## config.mk

```make
export PLATFORM = ihp-sg13g2
export DESIGN_NAME = sit_iter_core
export DESIGN_NICKNAME = d
export VERILOG_FILES = /design/src/rtl/sit_iter_core.sv
export SDC_FILE = /design/constraint.sdc
export NUM_CORES = 1
export LEC_CHECK = 0
export ABC_CLOCK_PERIOD_IN_PS = 3800
export BUFFER_PORTS_ARGS = -buffer_cell sg13g2_buf_2
export CORE_MARGIN = 25
export CORE_UTILIZATION = 65
export DETAILED_ROUTE_END_ITERATION = 8
export GPL_TIMING_DRIVEN = 0
export PLACE_DENSITY = 0.95
export SYNTH_ARGS = -nofsm -noshare
export SYNTH_HDL_FRONTEND = slang
export SYNTH_SLANG_ARGS = --single-unit
```

## constraint.sdc

```tcl
create_clock -name clk -period 3.8 [get_ports clk]
set_input_delay 0.76 -clock clk [delete_from_list [all_inputs] [get_ports clk]]
set_output_delay 0.76 -clock clk [all_outputs]
set_load 0.05 [all_outputs]
```

## src/rtl/sit_iter_core.sv

```systemverilog
// Iterative SiT cipher core: cached key expansion, then one round per cycle for encrypt/decrypt.
// Latency: key expansion NUM_ROUNDS cycles; a block accepted on edge T is presented on edge T+NUM_ROUNDS.
// Backpressure: out_data holds until out_ready; in_ready is low outside READY. Optional CBC chaining: SIT_CBC_EN.
module sit_iter_core #(
   parameter int BLK_W      = 64,
   parameter int KEY_W      = BLK_W,
   parameter int NUM_ROUNDS = 5,
   parameter int RK_W       = BLK_W / 4
) (
   input  logic             clk,
   input  logic             rst_n,
   input  logic             key_load,
   input  logic [KEY_W-1:0] key_in,
   output logic             key_ready,
`ifdef SIT_CBC_EN
   input  logic             iv_load,
   input  logic [BLK_W-1:0] iv_in,
`endif
   input  logic             in_valid,
   output logic             in_ready,
   input  logic             in_mode,
   input  logic [BLK_W-1:0] in_data,
   output logic             out_valid,
   input  logic             out_ready,
   output logic [BLK_W-1:0] out_data,
   output logic             busy
);

   // Counter is at least 2 bits so the low bits can select one of the four key segments.
   localparam int CW = (NUM_ROUNDS > 4) ? $clog2(NUM_ROUNDS) : 2;
   localparam logic [CW-1:0] LAST = CW'(NUM_ROUNDS - 1);

   typedef enum logic [2:0] {IDLE, KEXP, READY, RUN, DONE} state_t;

   state_t            state, state_nxt;
   logic [CW-1:0]     kidx, rnd;
   logic [KEY_W-1:0]  key_reg;
   logic [RK_W-1:0]   rk_mem [NUM_ROUNDS];
   logic [RK_W-1:0]   seg [4];
   logic [RK_W-1:0]   kexp_val, rk_cur;
   logic [BLK_W-1:0]  data_reg, round_out;
   logic              mode_reg;
   logic              accept;
`ifdef SIT_CBC_EN
   logic [BLK_W-1:0]  chain, chain_pend;
`endif

   // 4-bit substitution box shared by key expansion and the round function.
   function automatic logic [3:0] sbox(input logic [3:0] x);
      case (x)
         4'h0: sbox = 4'h3;  4'h1: sbox = 4'hF;  4'h2: sbox = 4'hE;  4'h3: sbox = 4'h0;
         4'h4: sbox = 4'h5;  4'h5: sbox = 4'h4;  4'h6: sbox = 4'hB;  4'h7: sbox = 4'hC;
         4'h8: sbox = 4'hD;  4'h9: sbox = 4'hA;  4'hA: sbox = 4'h9;  4'hB: sbox = 4'h6;
         4'hC: sbox = 4'h7;  4'hD: sbox = 4'h8;  4'hE: sbox = 4'h2;  default: sbox = 4'h1;
      endcase
   endfunction

   // F: nibble-wise S-box, then rotate left by one bit.
   function automatic logic [RK_W-1:0] f_fn(input logic [RK_W-1:0] x);
      logic [RK_W-1:0] s, r;
      s = x;
      r = '0;
      for (int i = 0; i + 4 <= RK_W; i += 4) s[i +: 4] = sbox(x[i +: 4]);
      for (int j = 0; j < RK_W; j++) r[(j + 1) % RK_W] = s[j];
      return r;
   endfunction

   // Round: XNOR outer words with the key, F feeds the inner words, words are reordered.
   function automatic logic [BLK_W-1:0] enc_round(input logic [BLK_W-1:0] d, input logic [RK_W-1:0] k);
      logic [RK_W-1:0] a, dd, x, y;
      a  = ~(d[BLK_W-1 -: RK_W] ^ k);
      dd = ~(d[RK_W-1:0] ^ k);
      x  = f_fn(a) ^ d[2*RK_W-1 -: RK_W];
      y  = f_fn(dd) ^ d[3*RK_W-1 -: RK_W];
      return {x, dd, a, y};
   endfunction

   function automatic logic [BLK_W-1:0] dec_round(input logic [BLK_W-1:0] d, input logic [RK_W-1:0] k);
      logic [RK_W-1:0] x, dd, a, y;
      x  = d[BLK_W-1 -: RK_W];
      dd = d[3*RK_W-1 -: RK_W];
      a  = d[2*RK_W-1 -: RK_W];
      y  = d[RK_W-1:0];
      return {~(a ^ k), y ^ f_fn(dd), x ^ f_fn(a), ~(dd ^ k)};
   endfunction

`ifdef SIT_CBC_EN
   assign accept = (state == READY) && in_valid && !key_load && !iv_load;
`else
   assign accept = (state == READY) && in_valid && !key_load;
`endif
   assign in_ready = (state == READY);
   assign busy     = (state == KEXP) || (state == RUN) || (state == DONE);

   // Key segments (most significant first) and the round key produced this KEXP cycle.
   always_comb begin
      for (int s = 0; s < 4; s++) seg[s] = key_reg[KEY_W-1-s*RK_W -: RK_W];
      kexp_val = '0;
      if (int'(kidx) < 4) kexp_val = f_fn(seg[kidx[1:0]]);
      else kexp_val = rk_mem[kidx - CW'(1)] ^ rk_mem[kidx - CW'(2)] ^
                      rk_mem[kidx - CW'(3)] ^ rk_mem[kidx - CW'(4)];
   end

   // One round of the current block; decrypt walks the key cache backwards.
   always_comb begin
      rk_cur    = rk_mem[mode_reg ? (LAST - rnd) : rnd];
      round_out = mode_reg ? dec_round(data_reg, rk_cur) : enc_round(data_reg, rk_cur);
   end

   // Next-state logic; key_load outranks a same-cycle block in READY and is ignored while a block is in flight.
   always_comb begin
      state_nxt = state;
      case (state)
         IDLE:    if (key_load) state_nxt = KEXP;
         KEXP:    if (!key_load && kidx == LAST) state_nxt = READY;
         READY:   if (key_load) state_nxt = KEXP;
                  else if (accept) state_nxt = RUN;
         RUN:     if (rnd == LAST) state_nxt = DONE;
         DONE:    if (out_ready) state_nxt = READY;
         default: state_nxt = IDLE;
      endcase
   end

   // State register.
   always_ff @(posedge clk or negedge rst_n) begin
      if (!rst_n) state <= IDLE;
      else        state <= state_nxt;
   end

   // Key cache, round counter, block datapath and result register.
   always_ff @(posedge clk or negedge rst_n) begin
      if (!rst_n) begin
         kidx      <= '0;
         rnd       <= '0;
         key_reg   <= '0;
         key_ready <= 1'b0;
         data_reg  <= '0;
         mode_reg  <= 1'b0;
         out_valid <= 1'b0;
         out_data  <= '0;
         for (int i = 0; i < NUM_ROUNDS; i++) rk_mem[i] <= '0;
`ifdef SIT_CBC_EN
         chain      <= '0;
         chain_pend <= '0;
`endif
      end else begin
         case (state)
            IDLE: if (key_load) begin
               key_reg <= key_in;
               kidx    <= '0;
            end
            KEXP: if (key_load) begin
               key_reg <= key_in;
               kidx    <= '0;
            end else begin
               rk_mem[kidx] <= kexp_val;
               if (kidx == LAST) key_ready <= 1'b1;
               else              kidx <= kidx + CW'(1);
            end
            READY: if (key_load) begin
               key_reg   <= key_in;
               kidx      <= '0;
               key_ready <= 1'b0;
`ifdef SIT_CBC_EN
            end else if (iv_load) begin
               chain <= iv_in;
`endif
            end else if (accept) begin
               mode_reg <= in_mode;
               rnd      <= '0;
`ifdef SIT_CBC_EN
               data_reg   <= in_mode ? in_data : (in_data ^ chain);
               chain_pend <= in_data;
`else
               data_reg <= in_data;
`endif
            end
            RUN: begin
               data_reg <= round_out;
               if (rnd == LAST) begin
                  out_valid <= 1'b1;
`ifdef SIT_CBC_EN
                  out_data <= mode_reg ? (round_out ^ chain) : round_out;
                  chain    <= mode_reg ? chain_pend : round_out;
`else
                  out_data <= round_out;
`endif
               end else begin
                  rnd <= rnd + CW'(1);
               end
            end
            DONE: if (out_ready) out_valid <= 1'b0;
            default: ;
         endcase
      end
   end

endmodule
```

# After elaboration in Yosys (flattened, before gate mapping)
# Memory sizes are Yosys's and may differ from the RTL's.
# Index checks and enable logic that the tools add are counted.
[op_classes]
bitwise = 23
mux = 49
add_sub_neg = 7
n_lt_le_gt_ge = 9
reduce_logical = 24
n_eq_ne = 19
[op_table]
columns = ["cell", "n"]
rows = [
  ["$bmux 16 s3", 5],
  ["$mux 16", 14],
  ["$mux 64", 3],
  ["$xor 16x16->16", 11],
  ["$pmux 64 s2", 1],
  ["$bwmux 80", 1],
  ["$not 16->16", 4],
  ["$demux 16 s3", 1],
  ["$mux 3", 13],
  ["$bmux 16 s2", 1],
  ["$ge 4x4->1 const B", 6],
  ["$not 3->4", 6],
  ["$pmux 3 s5", 1],
  ["$ne 2x2->1 const B", 6],
  ["$pmux 3 s2", 2],
  ["$reduce_and 3->1", 4],
  ["$ne 2x1->1 const B", 5],
  ["$eq 3x3->1 const B", 3],
  ["$reduce_and 4->1", 2],
  ["$reduce_bool 2->1", 4],
  ["$add 3x1->3 const B", 2],
  ["$eq 3x2->1 const B", 2],
  ["$reduce_and 2->1", 3],
  ["$sub 3x2->3 const B", 2],
  ["other kinds (20)", 29],
]
[word_totals]
wordCells = 165
rom_bits = 1280
in_bits = 134
regBits = 284
output_inout_bits = 68
n_memories = 20
[memory_table]
columns = ["memory", "words", "width", "read_ports", "rd_ports_with_merged_regs", "write_ports", "line", "source"]
rows = [
  ["(name not given)", 16, 4, 1, 0, 0, "50", "case (x)"],
  ["(name not given)", 16, 4, 1, 0, 0, "50", ""],
  ["(name not given)", 16, 4, 1, 0, 0, "50", ""],
  ["(name not given)", 16, 4, 1, 0, 0, "50", ""],
  ["(name not given)", 16, 4, 1, 0, 0, "50", ""],
  ["(name not given)", 16, 4, 1, 0, 0, "50", ""],
  ["+14 memories", "--", "--", "--", "--", "--", "--", ""],
]

# Depth between registers and ports, before layout
# Gate-level depths: netlist of the first run.
# An unclocked memory read counts as a cell.
[logic_depth]
word_depth = 12
depth_mapped = 16

# Least setup slack after synthesis of the first run
# No wires, ideal clock.
[synth_timing]
path_kind = "register to register"
from = "register state[1]"
to = "register data_reg[40]"
arrival_time_ns = 1.759
slack_ns = 1.914
stages_incl_launch_ff = 10
n_path_buf = 3
path_cell_list = "dfrbpq_1 -> buf_1 -> inv_1 -> nor3_1 -> and2_1 -> buf_1 -> buf_1 -> mux2_1 -> nand2_1 -> o21ai_1"
[synth_via]
elab_chain_len = 5
word_cells_on_any_way = 9
cone_classes = "eq/ne (4); mux (1); reduce/logical (4)"
[synth_lines]
columns = ["element", "line", "source"]
rows = [
  ["start, declared", "35", "state_t state, state_nxt;"],
  ["start signal, assigned", "127", "else state <= state_nxt;"],
  ["$eq 3x2->1 (*)", "--", ""],
  ["via in_ready", "20", "output logic in_ready,"],
  ["$logic_and 1x1->1 (2 in series)", "90", "assign accept = (state == READY) && in_valid && !key_load;"],
  ["$ne 2x1->1 (no source line)", "--", ""],
  ["$reduce_and 3->1 (no source line)", "--", ""],
  ["end signal, assigned", "175", "data_reg <= in_data;"],
  ["end signal, assigned", "179", "data_reg <= round_out;"],
  ["end, declared", "41", "logic [BLK_W-1:0] data_reg, round_out;"],
]
# Mark *: on every way through the listed nets, which the timed path passes. The rest lies on a longest branch.
# A chain may end at the register's enable or synchronous reset.

# Final worst setup path of the first run
[layout_timing]
from = "register kidx[0]"
to = "register rk_mem[2] (netlist name)"
[layout_via]
elab_chain_len = 10
word_cells_on_any_way = 37
cone_classes = "add/sub (4); order compare (3); mux (19); bitwise (9); reduce/logical (1); memory (1)"
[layout_lines]
columns = ["element", "line", "source"]
rows = [
  ["start, declared", "36", "logic [CW-1:0] kidx, rnd;"],
  ["start signal, assigned", "158", "else kidx <= kidx + CW'(1);"],
  ["$sub 3x1->3 / $sub 3x2->3 (equally long branches)", "100", "else kexp_val = rk_mem[kidx - CW'(1)] ^ rk_mem[kidx - CW'(2)] ^"],
  ["$not 3->4 (implied by the code)", "100", ""],
  ["$bmux 16 s3", "100", ""],
  ["$mux 16 (implied by the code) (2 in series)", "100", ""],
  ["$xor 16x16->16 (2 in series)", "100", ""],
  ["$xor 16x16->16", "101", "rk_mem[kidx - CW'(3)] ^ rk_mem[kidx - CW'(4)];"],
  ["$mux 16", "99", "if (int'(kidx) < 4) kexp_val = f_fn(seg[kidx[1:0]]);"],
  ["$bwmux 80 (*)", "156", "rk_mem[kidx] <= kexp_val;"],
  ["end signal, assigned by index", "156", ""],
  ["end, declared", "38", "logic [RK_W-1:0] rk_mem [NUM_ROUNDS];"],
]
# Mark *: on every way between the ends. The rest lies on a longest branch, timed or not. The select of a mux whose other input is x is not followed.

==> impl_summary.md, run 1 <==
Setup path
The highest fanout seen on the critical path is 8. The largest individual stage delay along the critical path comes from the cell sg13g2_buf_1. The critical path is of the reg -> reg type.

STA puts the critical path data arrival time at a little under 4000 ps. The longest individual stage delay on the worst path is between 300 and 400 ps. The signal on the critical path passes through buf_2, buf_1, buf_2, buf_2, buf_4, buf_1, buf_4, buf_1, buf_2, buf_1, buf_2, buf_1, a221oi_1, a21oi_1, xnor2_1, o21ai_1. The kind of launch point of the worst setup path is a register. Data on the critical path is required at its endpoint by 3970 ps. The kind of end point of the critical path is a register.

Placement
The routability congestion estimate is 0.5880. Once detailed placement completed, the half-perimeter wirelength came to roughly 94000 um. In this run the tool buffered the top-level ports with 200 buffer cells.

Before CTS, the worst setup slack after placement is 125.4 ps.

Clock network
In this run, CTS created clock tree buffers numbering 45. The hold buffer count at CTS is 0. The insertion delay to the later sink of the worst-skew pair is 330 ps.

Counting every sink on the clock net gives 284. The clock tree synthesis step divided the H-tree into 3 levels. In this run the deepest clock path goes through 3 buffers. The clock transition at the registers of the reported paths is 30 ps. TritonCTS built the clock tree. The library cell used as clock root buffer is sg13g2_buf_8.

Global route
Across every metal layer, demand over resource in global routing totals 0.1841. The most utilized layer in the global route result is Metal2. The number of antenna violations at the first check in global routing is 0.

Entering global routing, the biggest net connects 9 pins. The via count of the first global-routing pass was 21805. The first global-routing pass estimated approximately 180000 um of wire. The global routing usage on Metal3 is 0.2613. The global route total overflow is 0. For this run, global-route usage on Metal4 was measured as 0.07095. The routing usage on Metal2 is 0.4239.

Floorplan
202 I/O pins were placed. The cell row count is 64. The chip width is 294.0 um. For this configuration, the core starts out at a cell density of 0.6574. Measured along the y axis, the die boundary spans 294.0 um.

The die covers 86440 um^2. The inserted tap cell count is 0. The area of the core region is approximately 60000 um^2.

Final layout
Leaving out fill and tap cells, the most frequent cells in the layout are sg13g2_buf_1, sg13g2_o21ai_1, sg13g2_dfrbpq_1. The register with the most flip-flops in the layout has 80 of them. 0 antenna diodes ended up in the layout. The register with the highest flop count is rk_mem.

In the final layout, the share of cells above drive strength 1 is 0.1228. The number of nets in the layout is around 3100. Leaving out fill and tap cells, the most frequent cell in the layout is sg13g2_buf_1.

Compared with the post-synthesis result, the final layout area differs by 14.41%.

Route
The vias per cell is between 8 and 9. The count of TritonRoute iterations in the first routing pass is 6. The post-detailed-route count of antenna-violating nets is 0. The routed layout has between 20000 and 25000 vias. The iteration-0 DRC count of the detailed router is 3583. In the routed design, unresolved DRC markers number 0.

The routed design has 125000 um of wire. The average wire per standard cell is 41.61 um.

Yosys
In this run, distinct cell masters in the synthesized netlist total 41. The sequential share of the synthesized area is 0.3595. Counting flops and latches in the post-synthesis netlist gives 284. The synthesized instance count is 2518. The synthesized net count is between 2000 and 3000. The cell area after synthesis is 38700 um^2. After synthesis, the mean cell area works out to 15.37 um^2. For this run, the leading register cell type out of synthesis is sg13g2_dfrbpq_1.

For this run, the number of Yosys warnings is 1.

Timing
The worst slack on hold paths is 284.7 ps. The final cycle utilization of the critical path is 0.9837. The count of final max-slew check failures is 0. Setup repair after global routing left no endpoint under its margin. The final number of hold-violating endpoints is 0. The worst setup slack after layout is just over 60 ps. The relative slew slack is 0.8045. Derived from the worst setup path, the maximum achievable clock frequency is around 270 MHz. The setup TNS after final layout is 0 ps. The number of max-fanout violations in the final report is 0. Subtracting the final worst setup slack from the clock period gives 3738 ps. Setup violations remaining at the end of the flow were counted as 0. For the pin with the worst max-slew slack, the measured transition is just under 500 ps. The clock skew after layout is 22.79 ps.

Run
Across the run, the number of max-cap violations was 0.

Status
The run finished with clean final reports.

Min path
The worst hold path belongs to the class reg -> reg.
-- synthesized netlist by cell type, types with 25 or more instances --
master           count  area, um^2
sg13g2_buf_2        56       508.0
sg13g2_nor2b_1      62       562.5
sg13g2_mux2_1      243        4409
sg13g2_nor2_1      115       834.6
sg13g2_nor4_1       25       272.2
sg13g2_buf_1       288        2090
sg13g2_inv_1        38       206.8
sg13g2_dfrbpq_1    284       13910
sg13g2_o21ai_1     306        2776
sg13g2_xnor2_1     113        1640
sg13g2_a21oi_1     174        1579
sg13g2_mux4_1       43        1638
sg13g2_nor3_1       54       489.9
sg13g2_xor2_1       57       827.4
sg13g2_nand2_1     204        1481
sg13g2_nand2b_1     64       580.6
sg13g2_and2_1       38       344.7
sg13g2_nand3_1      51       462.7
sg13g2_a221oi_1     55       798.3
sg13g2_a22oi_1      98        1063
-- cell families after synthesis --
group           share of synthesized area
compound gates                     0.1705
xor+xnor                          0.06376
buf+inv                           0.09560
flops                              0.3595
mux                                0.1568
simple gates                       0.1538
-- path summary, 6_finish.rpt --
kind,start,end,slack (ps),depth (start not counted)
min reg2reg,out_data[41],out_data[41],280,2
min in group asynchronous,rst_n,out_data[28],910,2
max reg2reg,kidx[0],rk_mem[2],60,16
max,kidx[0],rk_mem[2],60,16
min,out_data[41],out_data[41],280,2
max in group asynchronous,rst_n,out_data[33],1920,5
-- per-stage QoR --
step	utilization	cell area (um^2)	std cells
after floorplan	-	38700	2518
after global placement	0.6882	40520	2718
after detailed placement	0.7174	42240	2955
after CTS	0.7520	44280	3005
after global routing	0.7521	44280	3005
final	0.7521	44280	3005
-- final cells by class --
cell class	instances	area, um^2
Multi-Input combinational cell	1809	21090
Buffer	385	3475
Timing Repair Buffer	437	3538
Clock inverter	1	10.89
Sequential cell	284	13910
Fill cell	2242	14600
Clock buffer	49	2027
Inverter	40	225.0
-- critical path, delay by kind of cell, from the launching register on --
family / cells / cell delay [ps]
buffers and inverters: 12 / 2930
AOI/OAI and AO/OA: 3 / 370
DFF: 1 / 180
xor gates and xnor gates: 1 / 100
-- what timing repair did --
item / in CTS / in global routing
gates resized for setup: 0 / 2
setup endpoints to repair: 0 / 9
setup buffers: 0 / 0
-- metal layers --
metal | share of wire | wire length [um] | vias to the layer above
Metal5 | 0.023 | 2819 | -
Metal4 | 0.19 | 24380 | 355
Metal3 | 0.39 | 48850 | 2991
Metal2 | 0.39 | 48980 | 10757
Metal1 | - | - | 9995
Power of run 1 is left out: the tool's default activity adds up to more than one toggle a clock period on the data nets, which glitch-free logic cannot reach.
==> inputs of run 2 (changes only) <==
- ABC_AREA: unset -> 1
- GPL_ROUTABILITY_DRIVEN: unset -> 0
- SKIP_LAST_GASP: unset -> 1
==> run 2 against run 1 <==
  * Clock-buffer cell count unchanged
  * Cell count increased by 3.7%
  * Sequential cell count is the same
  * Synthesized cell count grew 6.8%
  * First-iteration DRC count shrank 22%
  * Via count fell by 3.9%
  * Sequential share of layout area rose by 2.9 points
  * Wire length decreased by 6.5%
==> impl_summary.md, run 2 <==
Yosys
The flip-flop and latch count after synthesis is 284 (unchanged). The synthesized instance count is 2689 (was 2518). The cell accounting for the most synthesized area is sg13g2_dfrbpq_1 (unchanged). Ranking of synthesized cells by area: sg13g2_dfrbpq_1, sg13g2_nand2_1, sg13g2_o21ai_1 (was sg13g2_dfrbpq_1, sg13g2_mux2_1, sg13g2_o21ai_1). The count of different cell masters after synthesis is 31 (was 41). Top post-synthesis cells by count: sg13g2_nand2_1, sg13g2_o21ai_1, sg13g2_dfrbpq_1 (was sg13g2_o21ai_1, sg13g2_buf_1, sg13g2_dfrbpq_1). The cell area after synthesis is 35380 um^2 (was 38700 um^2). The number of warnings issued by yosys is 1 (unchanged). The synthesized net count came to 2823 (was 2652). The top-area cell type share of the netlist area is 0.3933 (was 0.3595). The primary flip-flop cell chosen by synthesis mapping is sg13g2_dfrbpq_1 (unchanged).

The sequential share of the synthesized area is 0.3933 (was 0.3595). The average instance area after synthesis is 13.16 um^2 (was 15.37 um^2). The library cell with the highest instance count after synthesis is sg13g2_nand2_1 (was sg13g2_o21ai_1).

Route
The via count of the routed design is 23157 (was 24098). The vias per cell is 7.434 (was 8.019). The iteration-0 DRC count of the detailed router is 2809 (was 3583).

The amount of wire on Metal3 after detailed routing came to 48840 um (was 48850 um). The final wirelength was 116900 um (was 125000 um). The count of unresolved DRC violations after routing came to 0 (unchanged). The routed length on Metal4 came to 21280 um (was 24380 um). The count of TritonRoute iterations in the first routing pass was 6 (unchanged). The Metal2 wire length came to 44170 um (was 48980 um).

The average wire per standard cell is 37.53 um (was 41.61 um). The post-detailed-route count of antenna-violating nets is 0 (unchanged).

Run
The number of maximum-capacitance violations came to 0 (unchanged).

Final layout
Highest-count cells in the layout ignoring fill and taps: sg13g2_nand2_1, sg13g2_buf_1, sg13g2_o21ai_1 (was sg13g2_buf_1, sg13g2_o21ai_1, sg13g2_dfrbpq_1). The sequential cell area is 13910 um^2 (unchanged). The final design instance area without fill was 40500 um^2 (was 44280 um^2). The post-synthesis to final-layout area growth was 14.50% (was 14.41%). The number of flip-flops under the largest register name is 80 (unchanged). The register with the highest flop count was rk_mem (unchanged). The most common cell after layout, fill and taps aside is sg13g2_nand2_1 (was sg13g2_buf_1).

The antenna diode instance count is 0 (unchanged). The count of non-filler cells in the finished layout is 3115 (was 3005). The area of the multi-input gates is 18570 um^2 (was 21090 um^2).

The fraction of layout cells with a size suffix above 1 is 0.1185 (was 0.1228). The core occupancy in the finished layout is 0.7546 (was 0.7521). The number of nets in the layout is 3246 (was 3136).

The number of fill cells is 2123 (was 2242).

Clock network
The clock transition at the registers of the reported paths is 30 ps (about the same). The setup fix buffers added after clock tree synthesis is 0 (unchanged). The insertion delay to the later sink of the worst-skew pair was 320 ps (was 330 ps). The number of H-tree branching levels is 3 (unchanged). The post-CTS resize count came to 0 (unchanged). The library cell used as clock root buffer was sg13g2_buf_8 (unchanged). The number of CTS-inserted buffers was 45 (unchanged). The CTS tree is built (unchanged). The count of clock tree sinks is 284 (unchanged).

The hold buffer count at CTS is 0 (unchanged). The buffer depth of the longest clock path is 3 (unchanged).

Placement
The number of buffers inserted by port buffering was 200 (unchanged). The sum of net half-perimeters after detailed placement was 87900 um (was 94290 um). The number of placed cells counting well taps is 3065 (was 2955). The placed cell area came to 38470 um^2 (was 42240 um^2).

Floorplan
The total die area came to 80250 um^2 (was 86440 um^2). The chip width is 283.3 um (was 294.0 um). The cell row count came to 61 (was 64). The I/O pin total came to 202 (unchanged). The area of the core region is 53680 um^2 (was 58870 um^2). The inserted tap cell count was 0 (unchanged). The die outline height was 283.3 um (was 294.0 um). The starting density of the core was 0.6590 (was 0.6574).

Timing
The clock skew after layout came to 13.71 ps (was 22.79 ps). The relative slew slack is 0.8180 (was 0.8045). The count of final max-slew check failures is 0 (unchanged).

The setup TNS after final layout was 0 ps (unchanged). The final number of hold-violating endpoints is 0 (unchanged). The final setup violation count is 0 (unchanged).

The number of max-fanout violations in the final report is 0 (unchanged). The final cycle utilization of the critical path is 0.8556 (was 0.9837). The highest clock rate is 307.6 MHz (was 267.5 MHz).

The transition at the pin with the smallest max-transition slack came to 456.3 ps (was 490.1 ps). The minimum period implied by the final worst setup slack came to 3251 ps (was 3738 ps). RSZ-0062 raised after global routing: false (unchanged).

Global route
The global route total overflow was 0 (unchanged). The via count of the first global-routing pass is 21266 (was 21805). The number of antenna violations at the first check in global routing came to 0 (unchanged).

The first-pass GRT wire length was 168100 um (was 178400 um). The pin count of the biggest net entering global routing is 9 (unchanged). The overall fraction of global-route tracks in use is 0.1840 (was 0.1841).

Min path
The worst hold-check path type is reg -> reg (unchanged). The beginning of the worst hold path is out_data[11] (was out_data[41]).

Setup path
The beginning of the critical path was rnd[0] (was kidx[0]). The kind of launch point of the worst setup path was a register (unchanged). The longest individual stage delay on the worst path is 400 ps (was 360 ps). The highest fanout seen on the critical path is 8 (unchanged).

The worst endpoint required time is 3990 ps (was 3970 ps). The worst path arrival time is 3440 ps (was 3910 ps). The origin of the critical flop-to-flop path is rnd[0] (was kidx[0]). Crit path cell chain: buf_16, inv_2, nand2_2, buf_8, nand3_1, buf_8, nand2_2, buf_8, buf_1, buf_16, buf_1, nand2_1, nand3_1, nand4_1, nand2_2, xnor2_1, nand2b_1, nand2_1, nand2_2, nand3_1, nand3_1, nand2_1 (was buf_2, buf_1, buf_2, buf_2, buf_4, buf_1, buf_4, buf_1, buf_2, buf_1, buf_2, buf_1, a221oi_1, a21oi_1, xnor2_1, o21ai_1). The critical path class was reg -> reg (unchanged). The kind of end point of the critical path is a register (unchanged). The slowest cell on the critical path is sg13g2_nand4_1 (was sg13g2_buf_1).

Status
Run status: finished clean (unchanged).
## run 2: cell count changes after synthesis, sizes merged, moves of 23 or more
cell and delta:
a221oi -52, a22oi -55, and2 -23, buf -180
inv +148, mux2 -160, mux4 -43, nand2 +512
nand3 +147, nor2 +90, nor2b -55, nor3 -41
nor4 -25, xor2 -30
## run 2: layout make-up
type	instances	share of cell area
buffer	205	0.04551
multi-input combinational	2012	0.4585
timing repair buffer	376	0.07633
clock buffer	49	0.05004
clock inverter	1	0.0002688
sequential	284	0.3435
inverter	188	0.02585
## run 2: kinds of logic after synthesis
| family | count (synthesis) | synth area share |
|---|---|---|
| xor gates and xnor gates | 147 | 0.06032 |
| and+or+nand+nor | 1222 | 0.2728 |
| AOI/OAI and AO/OA | 559 | 0.1488 |
| DFF | 284 | 0.3933 |
| buffers and inverters | 393 | 0.08171 |
| muxes | 84 | 0.04309 |
## run 2: per-stage QoR
step / worst slack, ps / hold WS (ps)
after floorplan: 1877 / 269.1
after global placement: -568.8 / 280.7
after detailed placement: 743.8 / 282.5
after CTS: 712.3 / 294.0
after global routing: 502.9 / 306.0
final: 548.6 / 293.3
## run 2: final timing paths
check	endpoint	slack [ps]	depth (start not counted)
max in group asynchronous	data_reg[35]	1970	6
worst max register to register	out_data[0]	550	22
min in group asynchronous	out_data[19]	830	2
worst max-delay path	out_data[0]	550	22
worst min register to register	out_data[11]	290	2
worst min-delay path	out_data[11]	290	2
## run 2: critical path, delay by kind of cell (launching register included)
kind                      cells  cell delay, ps
buffers and inverters         8            1100
and+or+nand+nor              13            1570
xor gates and xnor gates      1             230
DFF                           1             220
## run 2: routing by layer
layer,GRT usage,up-vias,part of all wire
Metal4,0.05743,239,0.18
Metal3,0.2820,2772,0.42
Metal2,0.4075,10321,0.38
Metal1,-,9825,-
Metal5,0.006990,-,0.022
Power of run 2 is left out for the same reason.
